**src/rtl/prog_mem_arb_pkg.sv**
```systemverilog
`default_nettype none
// ============================================================================
// Module      : prog_mem_arb_pkg
// Description : Shared types and constants for the program/data memory
//               data-port arbiter.
// Revision    : 1.0 - initial release
// ============================================================================
package prog_mem_arb_pkg;

  // Well-known requester slots
  localparam int REQ_CORE   = 0;
  localparam int REQ_LOADER = 1;

  // Width of an owner id for n requesters (never below 1 bit)
  function automatic int owner_w(input int n);
    return (n > 1) ? $clog2(n) : 1;
  endfunction

  // One requester's memory transaction payload
  typedef struct packed {
    logic [31:0] addr;
    logic        we;
    logic [3:0]  be;
    logic [31:0] wdata;
  } mem_req_t;

endpackage
`default_nettype wire

```
**src/rtl/prog_mem_owner_fifo.sv**
```systemverilog
`default_nettype none
// ============================================================================
// Module      : prog_mem_owner_fifo
// Description : Small FIFO of owner ids for granted-but-unanswered memory
//               transactions. A push is accepted at full when a pop happens
//               in the same cycle.
// Revision    : 1.0 - initial release
// ============================================================================
module prog_mem_owner_fifo #(
  parameter int OWNER_W = 1,
  parameter int MAX_OUT = 2
) (
  input  logic               clk_i,
  input  logic               rst_ni,
  input  logic               push_i,
  input  logic [OWNER_W-1:0] data_i,
  input  logic               pop_i,
  output logic               full_o,
  output logic               empty_o,
  output logic [OWNER_W-1:0] head_o
);

  localparam int PTR_W = (MAX_OUT > 1) ? $clog2(MAX_OUT) : 1;
  localparam int CNT_W = PTR_W + 1;
  localparam logic [PTR_W-1:0] C_LAST  = PTR_W'(MAX_OUT - 1);
  localparam logic [CNT_W-1:0] C_DEPTH = CNT_W'(MAX_OUT);

  logic [OWNER_W-1:0] r_mem [MAX_OUT];
  logic [PTR_W-1:0]   r_wr_ptr;
  logic [PTR_W-1:0]   r_rd_ptr;
  logic [CNT_W-1:0]   r_count;
  logic               w_do_push;
  logic               w_do_pop;

  assign full_o    = (r_count == C_DEPTH);
  assign empty_o   = (r_count == '0);
  assign head_o    = r_mem[r_rd_ptr];
  assign w_do_pop  = pop_i & ~empty_o;
  assign w_do_push = push_i & (~full_o | w_do_pop);

  // Pointer and occupancy tracking, pointers wrap modulo MAX_OUT
  always_ff @(posedge clk_i or negedge rst_ni) begin
    if (!rst_ni) begin
      r_wr_ptr <= '0;
      r_rd_ptr <= '0;
      r_count  <= '0;
    end else begin
      if (w_do_push) r_wr_ptr <= (r_wr_ptr == C_LAST) ? '0 : r_wr_ptr + 1'b1;
      if (w_do_pop)  r_rd_ptr <= (r_rd_ptr == C_LAST) ? '0 : r_rd_ptr + 1'b1;
      case ({w_do_push, w_do_pop})
        2'b10:   r_count <= r_count + 1'b1;
        2'b01:   r_count <= r_count - 1'b1;
        default: r_count <= r_count;
      endcase
    end
  end

  // Owner storage; contents are only meaningful below the occupancy count
  always_ff @(posedge clk_i) begin
    if (w_do_push) r_mem[r_wr_ptr] <= data_i;
  end

endmodule
`default_nettype wire

```
**src/rtl/prog_mem_data_arbiter.sv**
```systemverilog
`default_nettype none
// ============================================================================
// Module      : prog_mem_data_arbiter
// Description : Round-robin arbiter sharing the memory data port between
//               NUM_REQ requesters, with in-order response routing through
//               an owner FIFO of depth MAX_OUT.
// Revision    : 1.0 - initial release
// ============================================================================
module prog_mem_data_arbiter #(
  parameter int NUM_REQ = 2,
  parameter int MAX_OUT = 2
) (
  input  logic                  clk_i,
  input  logic                  rst_ni,
  input  logic [NUM_REQ-1:0]    req_i,
  input  logic [NUM_REQ*32-1:0] addr_i,
  input  logic [NUM_REQ-1:0]    we_i,
  input  logic [NUM_REQ*4-1:0]  be_i,
  input  logic [NUM_REQ*32-1:0] wdata_i,
  output logic [NUM_REQ-1:0]    gnt_o,
  output logic [NUM_REQ-1:0]    rvalid_o,
  output logic [31:0]           rdata_o,
  output logic                  mem_req_o,
  output logic [31:0]           mem_addr_o,
  output logic                  mem_we_o,
  output logic [3:0]            mem_be_o,
  output logic [31:0]           mem_wdata_o,
  input  logic                  mem_gnt_i,
  input  logic                  mem_rvalid_i,
  input  logic [31:0]           mem_rdata_i,
  output logic                  err_o
);

  import prog_mem_arb_pkg::*;

  localparam int OWNER_W = owner_w(NUM_REQ);
  localparam logic [OWNER_W-1:0] C_LAST_REQ = OWNER_W'(NUM_REQ - 1);

  logic [OWNER_W-1:0] r_rr_ptr;
  logic               r_err;
  logic [OWNER_W-1:0] w_sel;
  logic               w_found;
  logic               w_fifo_full;
  logic               w_fifo_empty;
  logic [OWNER_W-1:0] w_head;
  logic               w_pop;
  logic               w_full_eff;
  logic               w_grant;
  mem_req_t           w_slot [NUM_REQ];
  mem_req_t           w_pick;

  // Unpack the flat per-requester buses into payload structs
  for (genvar i = 0; i < NUM_REQ; i++) begin : g_slot
    assign w_slot[i] = '{addr:  addr_i[32*i +: 32],
                         we:    we_i[i],
                         be:    be_i[4*i +: 4],
                         wdata: wdata_i[32*i +: 32]};
  end

  // Round-robin select: first active request at or above rr pointer, wrapping
  always_comb begin : p_select
    int w_idx;
    w_idx   = 0;
    w_sel   = '0;
    w_found = 1'b0;
    for (int k = 0; k < NUM_REQ; k++) begin
      w_idx = int'(r_rr_ptr) + k;
      if (w_idx >= NUM_REQ) w_idx = w_idx - NUM_REQ;
      if (!w_found && req_i[w_idx]) begin
        w_found = 1'b1;
        w_sel   = OWNER_W'(w_idx);
      end
    end
  end

  assign w_pick = w_slot[w_sel];

  // A response frees a FIFO slot in the same cycle, so a full FIFO can still grant
  assign w_pop      = mem_rvalid_i & ~w_fifo_empty;
  assign w_full_eff = w_fifo_full & ~w_pop;
  assign mem_req_o  = rst_ni & w_found & ~w_full_eff;
  assign w_grant    = mem_req_o & mem_gnt_i;

  assign gnt_o    = w_grant ? (NUM_REQ'(1) << w_sel) : '0;
  assign rvalid_o = (rst_ni & w_pop) ? (NUM_REQ'(1) << w_head) : '0;
  assign rdata_o  = mem_rdata_i;
  assign err_o    = r_err;

  // Payload is forced to zero whenever no request is presented to memory
  assign mem_addr_o  = mem_req_o ? w_pick.addr  : '0;
  assign mem_we_o    = mem_req_o ? w_pick.we    : 1'b0;
  assign mem_be_o    = mem_req_o ? w_pick.be    : '0;
  assign mem_wdata_o = mem_req_o ? w_pick.wdata : '0;

  // Rotate priority past the winner on every grant
  always_ff @(posedge clk_i or negedge rst_ni) begin
    if (!rst_ni) begin
      r_rr_ptr <= '0;
    end else if (w_grant) begin
      r_rr_ptr <= (w_sel == C_LAST_REQ) ? '0 : w_sel + 1'b1;
    end
  end

  // Sticky error: memory answered with no transaction outstanding
  always_ff @(posedge clk_i or negedge rst_ni) begin
    if (!rst_ni) begin
      r_err <= 1'b0;
    end else if (mem_rvalid_i && w_fifo_empty) begin
      r_err <= 1'b1;
    end
  end

  prog_mem_owner_fifo #(
    .OWNER_W (OWNER_W),
    .MAX_OUT (MAX_OUT)
  ) u_owner_fifo (
    .clk_i   (clk_i),
    .rst_ni  (rst_ni),
    .push_i  (w_grant),
    .data_i  (w_sel),
    .pop_i   (w_pop),
    .full_o  (w_fifo_full),
    .empty_o (w_fifo_empty),
    .head_o  (w_head)
  );

endmodule
`default_nettype wire
```
**config.mk**
```make
export PLATFORM = asap7
export DESIGN_NAME = prog_mem_data_arbiter
export DESIGN_NICKNAME = d
export VERILOG_FILES = /design/src/rtl/prog_mem_arb_pkg.sv /design/src/rtl/prog_mem_owner_fifo.sv /design/src/rtl/prog_mem_data_arbiter.sv
export SDC_FILE = /design/constraint.sdc
export NUM_CORES = 1
export LEC_CHECK = 0
export ABC_AREA = 1
export BUFFER_PORTS_ARGS = -buffer_cell BUFx2_ASAP7_75t_R
export CAP_MARGIN = 0
export CORE_MARGIN = 1.2
export CORE_UTILIZATION = 36
export CORNER = TC
export DETAILED_ROUTE_END_ITERATION = 10
export HOLD_SLACK_MARGIN = 6.0
export PLACE_DENSITY = 0.83
export SYNTH_ARGS = -nofsm -noshare
export SYNTH_HDL_FRONTEND = slang
export SYNTH_SLANG_ARGS = --single-unit
```
**constraint.sdc**
```tcl
# times in ps, capacitances in fF
create_clock -name clk_i -period 300 [get_ports clk_i]
set_input_delay 15 -clock clk_i [delete_from_list [all_inputs] [get_ports clk_i]]
set_output_delay 15 -clock clk_i [all_outputs]
set_load 5 [all_outputs]
```
==> run_results.csv, run 1 <==
group,metric,value,unit
finish,nets,686,
finish,most-common-layout-cells,"BUFx2, AND2x2, AO21x1",
sta,slew_viol_final,0,
cts,clkTransAtPathRegs,18,ps
routing,drtIter0Drc,34,
die,core_area,81.3,µm²
routing,drtAntennaViolNets,0,
logic_synthesis,syn_avg_cell_area,0.0967,µm²
cts,cts_tree,"done",
worst_setup_path,path_max_fanout,20,
finish,areaGrowthSynthToFinish,56.6,%
logic_synthesis,synth_compound_area_share,23.3,%
sta,fin_crit_sh,98.6,%
worst_setup_path,r2r_start,"u_owner_fifo.r_count[1]",
cts,clk_path_buf_depth,2,
grt,gr-total-overflow,0,
sta,rsz0062_at_grt,"true",
die,start_util,37.5,%
flow_run,cap_violations,0,
sta,max_freq,3380,MHz
finish,final_common_cell,"BUFx2",
sta,period_needed,296,ps
power_and_ir_drop,power,347,µW
logic_synthesis,synth-simple-area-share,48.2,%
logic_synthesis,synth_cells,315,
cts,htreeDepth,1,
finish,n_antenna_cell,0,
worst_setup_path,required,285,ps
die,die_h,11.6,µm
logic_synthesis,synthAdderAreaFrac,0,%
grt,grt_pass1_vias,3298,
worst_setup_path,crit_start,"r_rr_ptr",
placement,dp_hpwl,890,µm
logic_synthesis,synth-seq-area-share,9.38,%
cts,clock_sinks,8,
grt,grt_usage,8.81,%
die,std_cell_rows,33,
power_and_ir_drop,power_leakage,47.5,nW
sta,hold-worst-slack,18.6,ps
sta,fin_skew,2.83,ps
routing,drc,0,
finish,nFillCells,442,
routing,route.m3.wl,413,µm
placement,placed_area,44.5,µm²
logic_synthesis,synth_comb_area_leader,"simple AND/OR/NAND/NOR gates",
logic_synthesis,yosys_warnings,1,
sta,hold_violations,0,
power_and_ir_drop,vdd_drop_max,0.00213,V
finish,multi_input_area,22.2,µm²
min_path,hp-class,"in2reg",
routing,vias,3339,
routing,vias_per_cell,5.81,
sta,slew_headroom,75.0,%
logic_synthesis,synth_xor_xnor_area_share,1.58,%
routing,drt_wl_total,1040,µm
sta,tightest_slew,80.1,ps
sta,setup_tns,0,ps
min_path,min_from,"mem_rvalid_i",
worst_setup_path,worstSetupPathType,"reg2out",
min_path,min_delay_worst_endpoint,"err_o",
cts,clockRootBuffer,"BUFx2",
cts,clk_latency,39,ps
placement,place_congestion,0.557,
sta,finalSetupViolations,0,
logic_synthesis,ys_types,24,
die,ios,283,
routing,post_drt_wl_per_cell,1.81,µm
worst_setup_path,setup.worst_path.start_class,"register",
placement,io_buffers,218,
finish,fin_area,47.7,µm²
min_path,hold_depth,3,
routing,route.m4.wl,179,µm
logic_synthesis,ys_ff_latch,8,
routing,dr.pass1.iters,2,
worst_setup_path,crit_arrival,281,ps
outcome,status,"finished, final reports clean",
worst_setup_path,cp-end-kind,"output pin",
die,dieArea,135,µm²
grt,grt_max_degree,43,
grt,grt_pass1_wl,1590,µm
worst_setup_path,rr_worst_depth,8,
cts,cts_inserted_buffers,3,
logic_synthesis,synth.cell_area,30.5,µm²
finish,seq_area,2.86,µm²
routing,m2_length,321,µm
die,die_x,11.6,µm
finish,drive_gt1_share,77.8,%
worst_setup_path,regToRegSetupSlack,73,ps
power_and_ir_drop,powerDensity,7280,mW/mm²
worst_setup_path,regToRegEndpoint,"u_owner_fifo.r_mem[1]",
final cells by class:
| type | instances | share of cell area (%) |
|---|---|---|
| timing repair buffer | 239 | 40.8 |
| sequential | 8 | 5.99 |
| tap | 66 | 4.03 |
| clock buffer | 4 | 0.611 |
| multi-input combinational | 239 | 46.6 |
| tie | 6 | 0.550 |
| inverter | 13 | 1.38 |
per-stage QoR:
stage | util [%] | std cells | worst slack, ps
3_5_place_dp | 54.8 | 556 | 30.1
5_1_grt | 58.7 | 575 | -5.29
2_1_floorplan | - | 320 | 72.7
3_3_place_gp | 54.8 | 556 | 32.1
6_report | 58.7 | 575 | 4.14
4_1_cts | 55.9 | 567 | 0.495
repair_timing:
action	in CTS	in global routing
setup buffers	3	6
pin swaps	0	8
endpoints found under the hold margin	7	0
setup endpoints to repair	69	68
hold buffers	4	0
cloned	0	2
resized for setup	3	62
cells in the mapped netlist:
cell	number	area share [%]
INVx3	1	0.24
AND3x1	2	0.57
AND2x4	9	4.3
AND2x2	130	37
DFFHQNx1	2	1.9
NOR2x1	4	1.1
NAND3x1	3	1.6
BUFx6f	8	3.8
NAND2x1	5	1.4
BUFx4f	1	0.38
DFFASRHQNx1	6	7.5
AOI21x1	3	1.1
NOR3x1	1	0.53
INVx1	8	1.1
XOR2x2	3	1.6
OAI21x1	2	0.77
AO21x1	72	21
NOR2x2	2	0.96
OA21x2	2	0.67
BUFx2	38	9.1
BUFx3	7	2.0
OR2x2	1	0.29
INVx2	4	0.77
TIEHIx1	1	0.14
per-layer routing:
metal,up-vias,GRT usage [%],part of all wire (%)
M1,1343,-,-
M2,1531,17.4,31
M3,312,15.6,40
M4,129,4.94,17
M5,24,4.98,11
M6,0,1.21,1.2
M7,-,0,0
registers in the layout, summed over array words and instances (netlist names):
| register | flops |
|---|---|
| u_owner_fifo.r_count | 2 |
| u_owner_fifo.r_mem | 2 |
| err_o | 1 |
| r_rr_ptr | 1 |
| u_owner_fifo.r_rd_ptr | 1 |
| u_owner_fifo.r_wr_ptr | 1 |
critical path: stages, from the launching register on:
cell         delay, ps
DFFASRHQNx1         65
AO21x2              40
BUFx3               26
BUFx12f             20
AND2x2              22
AO21x1              22
AND2x2              19
BUFx3               23
kinds of logic (layout without fill, tap and decap cells):
kind of cell,Yosys count,count (layout)
other,1,6
buffers and inverters,67,256
AND/OR/NAND/NOR,157,157
AO/OA/AOI/OAI,79,79
XOR/XNOR,3,3
flip-flops,8,8
worst max path at each step:
stage | end | slack, ps | cells after the start
floorplan | mem_addr_o[0] | 73 | 6
global placement | mem_addr_o[31] | 32 | 6
detailed placement | mem_addr_o[13] | 30 | 6
CTS | mem_addr_o[17] | 0.5 | 7
global route | mem_be_o[3] | -5 | 7
finish | mem_be_o[3] | 4 | 7
where the power goes:
| part | internal [mW] | total (mW) | switching (mW) | leakage, nW |
|---|---|---|---|---|
| Clock | 0.0134 | 0.0251 | 0.0117 | 0.273 |
| Combinational | 0.145 | 0.267 | 0.122 | 45.7 |
| Sequential | 0.0455 | 0.0555 | 0.0100 | 1.53 |
Note: power is estimated with default switching activity, not from simulation.
==> inputs of run 2 (changes only) <==
ABC_CLOCK_PERIOD_IN_PS = 300   (was default)
CELL_PAD_IN_SITES_DETAIL_PLACEMENT = 1   (was default)
CELL_PAD_IN_SITES_GLOBAL_PLACEMENT = 2   (was default)
CORE_UTILIZATION = 16   (was 36)
PLACE_DENSITY = default   (was 0.83)
PLACE_DENSITY_LB_ADDON = 0.1   (was default)
SKIP_LAST_GASP = 1   (was default)
==> run_results.csv, run 2 (synthesized netlist as in run 1, its figures left out) <==
group,metric,value,unit
grt,gr-total-overflow,0,
die,die_h,16.2,µm
worst_setup_path,cp-end-kind,"output pin",
power_and_ir_drop,power_leakage,50.1,nW
finish,areaGrowthSynthToFinish,65.8,%
placement,place_congestion,0.529,
sta,tightest_slew,85.2,ps
placement,preCtsSetupSlack,36.3,ps
finish,nFillCells,1133,
grt,grt_pass1_wl,1860,µm
power_and_ir_drop,clkPwrFrac,8.8,%
cts,cts_inserted_buffers,3,
sta,rsz0062_at_grt,"true",
power_and_ir_drop,vdd_drop_max,0.00175,V
die,core_area,185,µm²
cts,cts_tree,"done",
finish,nets,692,
grt,grt_usage,5.61,%
min_path,hp-class,"in2async",
routing,drc,0,
finish,fin_area,50.5,µm²
sta,period_needed,297,ps
routing,route.m4.wl,191,µm
die,die_x,16.2,µm
power_and_ir_drop,powerDensity,7260,mW/mm²
sta,setup_ws,3.24,ps
finish,most-common-layout-cells,"BUFx2, AND2x2, AO21x1",
cts,clock_sinks,8,
worst_setup_path,critPathTopFamily,"buffers and inverters",
sta,fin_skew,1.58,ps
finish,final_cells,615,
placement,dp.cells,595,
routing,drtIter0Drc,29,
worst_setup_path,setup.worst_path.start_class,"register",
sta,hold-worst-slack,10.0,ps
power_and_ir_drop,p_seq_share,15.1,%
worst_setup_path,worstSetupPathType,"reg2out",
worst_setup_path,crit_arrival,282,ps
die,ios,283,
grt,grt_max_degree,45,
routing,vias_per_cell,5.48,
grt,grt_pass1_vias,3361,
cts,clockRootBuffer,"BUFx4",
power_and_ir_drop,p_int,220,µW
die,dieArea,262,µm²
finish,final_common_cell,"BUFx2",
worst_setup_path,cp_common_cell,"BUFx3",
finish,drive_gt1_share,78.3,%
finish,seq_area,2.86,µm²
routing,m2_length,496,µm
die,start_util,16.4,%
worst_setup_path,path_max_fanout,27,
flow_run,cap_violations,0,
placement,dp_hpwl,1090,µm
worst_setup_path,path_cells,"AO21x2, BUFx3, INVx5, BUFx12f, AO21x1, AND2x2, BUFx3",
sta,fin_crit_sh,98.9,%
worst_setup_path,cpMaxStageDelayCell,"DFFASRHQNx1",
sta,slew_viol_final,0,
cts,clk_path_buf_depth,2,
power_and_ir_drop,pwr-share-comb,76.1,%
cts,htreeDepth,1,
placement,placed_area,46.0,µm²
routing,route.m3.wl,461,µm
worst_setup_path,regToRegSetupSlack,92,ps
sta,max_freq,3370,MHz
sta,finalSetupViolations,0,
routing,dr.pass1.iters,2,
routing,vias,3371,
sta,hold_violations,0,
finish,n_antenna_cell,0,
power_and_ir_drop,p_sw_share,40.0,%
outcome,status,"finished, final reports clean",
routing,post_drt_wl_per_cell,2.15,µm
routing,drt_wl_total,1320,µm
placement,io_buffers,218,
cts,clk_latency,46,ps
finish,largestRegisters,"u_owner_fifo.r_count: 2 flops, u_owner_fifo.r_mem: 2 flops",
power_and_ir_drop,p_switching,147,µW
sta,slew_headroom,73.4,%
worst_setup_path,slowest_delay,60,ps
finish,multi_input_area,23.1,µm²
worst_setup_path,required,285,ps
worst_setup_path,path_buf_inv,4,
die,std_cell_rows,50,
cts,clkTransAtPathRegs,14,ps
routing,drtAntennaViolNets,0,
run 2: changes by cell type in the layout (fill, tap and decap cells not counted), moves of 3 or more:
cell / change
AND2x2: -13
AND2x4: +13
BUFx4: +4
BUFx3: +4
BUFx2: -3
run 2: through the flow:
step           util [%]  TNS, ps  power [mW]
2_1_floorplan         -        0       0.260
3_3_place_gp       24.9        0       0.307
3_5_place_dp       24.9        0       0.307
4_1_cts            25.6        0       0.347
5_1_grt            27.3     -176       0.384
6_report           27.3        0       0.367
run 2: final cells by class:
cell class | instances | area share (%)
multi-input combinational | 239 | 45.7
timing repair buffer | 245 | 40.2
tap | 100 | 5.77
sequential | 8 | 5.66
inverter | 13 | 1.39
clock buffer | 4 | 0.751
tie | 6 | 0.520
run 2: worst min-delay path: stages:
cell and delay, ps:
BUFx2 14, BUFx2 17, BUFx2 16, BUFx3 22
run 2: power by group through the flow:
| stage | Combinational [mW] | Clock, mW | Sequential [mW] |
|---|---|---|---|
| after CTS | 0.259 | 0.0328 | 0.0556 |
| after detailed placement | 0.251 | 0 | 0.0564 |
| after global placement | 0.251 | 0 | 0.0565 |
| after floorplan | 0.204 | 0 | 0.0561 |
| final | 0.279 | 0.0323 | 0.0553 |
| after global routing | 0.293 | 0.0341 | 0.0565 |
run 2: what timing repair did:
item	in CTS	in global routing
endpoints found under the setup margin	69	68
cloned	0	3
hold buffers	3	0
gates resized for setup	14	69
setup buffers	2	8
pin swaps	1	3
hold endpoints to repair	7	0
run 2: path summary, 6_finish.rpt:
check / start / to / depth (start not counted)
setup / recovery: r_rr_ptr / mem_wdata_o[2] / 7
hold reg to reg: u_owner_fifo.r_mem[0] / u_owner_fifo.r_mem[0] / 2
hold / removal: rst_ni / r_rr_ptr / 4
setup reg to reg: u_owner_fifo.r_count[1] / u_owner_fifo.r_count[1] / 5
max in group asynchronous: rst_ni / u_owner_fifo.r_rd_ptr / 4
min in group clk_i: mem_rvalid_i / err_o / 3
run 2: layer usage:
| metal | vias to the layer above | track usage, % | part of all wire (%) |
|---|---|---|---|
| M1 | 1355 | - | - |
| M6 | 0 | 0.263 | 0.15 |
| M2 | 1584 | 11.6 | 38 |
| M5 | 18 | 4.02 | 13 |
| M4 | 155 | 3.57 | 14 |
| M7 | - | 0 | 0 |
| M3 | 259 | 8.80 | 35 |
==> inputs of run 3 (changes only) <==
CORE_MARGIN = 1.5   (was 1.2)
GPL_TIMING_DRIVEN = 0   (was default)
==> run_results.csv, run 3 (synthesized netlist as in run 1, its figures left out) <==
group,metric,value,unit
outcome,status,"finished, final reports clean",
routing,drtIter0Drc,28,
cts,clk_latency,46,ps
worst_setup_path,rr_worst_depth,8,
cts,clkTransAtPathRegs,13,ps
grt,grt_pass1_vias,3732,
grt,grt_pass1_wl,2130,µm
min_path,min_delay_worst_endpoint,"err_o",
cts,cts_inserted_buffers,3,
finish,drive_gt1_share,80.4,%
routing,drtAntennaViolNets,0,
worst_setup_path,path_max_fanout,10,
cts,clockRootBuffer,"BUFx4",
grt,gr-usage-m2,12.3,%
worst_setup_path,slowest_delay,60,ps
worst_setup_path,worstSetupPathType,"reg2out",
routing,drc,0,
cts,clk_path_buf_depth,2,
worst_setup_path,cp-end-kind,"output pin",
routing,vias,3581,
finish,nFillCells,1212,
placement,placed_area,51.8,µm²
sta,max_freq,3410,MHz
finish,final_common_cell,"BUFx2",
worst_setup_path,path_cells,"AO21x1, BUFx6f, BUFx6f, AND2x2, AO21x1, AND2x4, BUFx2",
sta,slew_headroom,74.3,%
power_and_ir_drop,power_leakage,50.1,nW
sta,setup_ws,6.68,ps
min_path,min_from,"mem_rvalid_i",
power_and_ir_drop,power,373,µW
routing,vias_per_cell,5.25,
worst_setup_path,crit_arrival,278,ps
cts,cts_tree,"done",
placement,io_buffers,250,
sta,fin_crit_sh,97.8,%
finish,nets,760,
sta,hold_violations,0,
min_path,hp-class,"in2reg",
worst_setup_path,required,285,ps
grt,grt_max_degree,11,
worst_setup_path,path_buf_inv,3,
routing,drt_wl_total,1480,µm
sta,slew_viol_final,0,
worst_setup_path,cpMaxStageDelayCell,"DFFASRHQNx1",
die,start_util,16.4,%
grt,gr-total-overflow,0,
power_and_ir_drop,powerDensity,7010,mW/mm²
cts,clock_sinks,8,
grt,busiest_layer,"M2",
worst_setup_path,regToRegEndpoint,"u_owner_fifo.r_mem[1]",
routing,dr.pass1.iters,2,
finish,multi_input_area,22.2,µm²
grt,use_m4,4.38,%
die,dieArea,282,µm²
die,die_x,16.8,µm
finish,n_antenna_cell,0,
min_path,hold_depth,3,
worst_setup_path,regToRegSetupSlack,77,ps
finish,areaGrowthSynthToFinish,74.9,%
sta,setup_tns,0,ps
grt,gr-usage-m3,9.36,%
finish,seq_area,2.86,µm²
die,die_h,16.8,µm
power_and_ir_drop,vdd_drop_max,0.00181,V
sta,finalSetupViolations,0,
die,core_area,186,µm²
grt,grt_usage,5.99,%
sta,tightest_slew,82.1,ps
sta,period_needed,293,ps
worst_setup_path,r2r_start,"u_owner_fifo.r_count[1]",
sta,rsz0062_at_grt,"true",
worst_setup_path,critPathTopFamily,"buffers and inverters",
die,ios,283,
routing,post_drt_wl_per_cell,2.17,µm
flow_run,cap_violations,0,
finish,most-common-layout-cells,"BUFx2, AND2x2, AO21x1",
placement,dp_hpwl,1320,µm
cts,htreeDepth,1,
sta,fin_skew,0.966,ps
die,std_cell_rows,50,
finish,fin_area,53.3,µm²
worst_setup_path,setup.worst_path.start_class,"register",
placement,preCtsSetupSlack,25.5,ps
finish,largestRegisters,"u_owner_fifo.r_count: 2 flops, u_owner_fifo.r_mem: 2 flops",
placement,place_congestion,0.531,
[run 3: changes by cell type in the layout (fill, tap and decap cells not counted), moves of 5 or more]
| cell | delta |
|---|---|
| AND2x2 | +13 |
| AND2x4 | -13 |
| BUFx12f | -5 |
| BUFx2 | +109 |
| BUFx3 | -46 |
| BUFx4f | +5 |
| BUFx6f | +7 |
[run 3: power by group]
part	switching, mW	internal [mW]	total, mW
logic	0.138	0.152	0.290
registers	0.00931	0.0456	0.0549
clock network	0.0104	0.0179	0.0283
[run 3: routing by layer]
| metal | share of wire (%) | vias to the layer above | wire length (µm) |
|---|---|---|---|
| M1 | - | 1490 | - |
| M2 | 37 | 1610 | 544 |
| M3 | 33 | 327 | 494 |
| M4 | 17 | 154 | 251 |
| M5 | 13 | 0 | 189 |
| M6 | 0 | 0 | 0 |
| M7 | 0 | - | 0 |
[run 3: worst max path at each step]
stage / start / end / depth (start not counted)
global placement: u_owner_fifo.r_count[1] / mem_addr_o[31] / 7
CTS: r_rr_ptr / mem_addr_o[0] / 7
finish: r_rr_ptr / mem_addr_o[0] / 7
global route: r_rr_ptr / mem_addr_o[1] / 7
floorplan: u_owner_fifo.r_count[1] / mem_addr_o[0] / 6
detailed placement: u_owner_fifo.r_count[1] / mem_addr_o[31] / 7
[run 3: metrics by stage]
step	hold WS (ps)	std cells	util, %
2_1_floorplan	-6.16	320	-
5_1_grt	15.1	682	28.7
3_3_place_gp	16.4	670	27.9
4_1_cts	13.9	681	28.5
6_report	14.5	682	28.7
3_5_place_dp	16.6	670	27.9
[run 3: final cells by class]
class                   instances  area share, %
clock buffers                   3          0.575
inverters                      13           1.31
multi-input cells             239           41.7
well taps                     100           5.47
plain buffers                  54           9.42
tie cells                       6          0.493
flip-flops and latches          8           5.37
repair buffers                259           35.6
[run 3: worst register-to-register path: cells and delay by family (launching register included)]
family / cells / stage delay, ps
flip-flops: 1 / 64
buffers and inverters: 2 / 42
AND/OR/NAND/NOR: 6 / 106
[run 3: repair_timing]
action / 4_1_cts / 5_1_grt
hold endpoints to repair: 7 / 0
setup endpoints to repair: 70 / 69
setup buffers: 4 / 1
pin swaps: 1 / 1
resized for setup: 12 / 7
hold buffers: 4 / 0
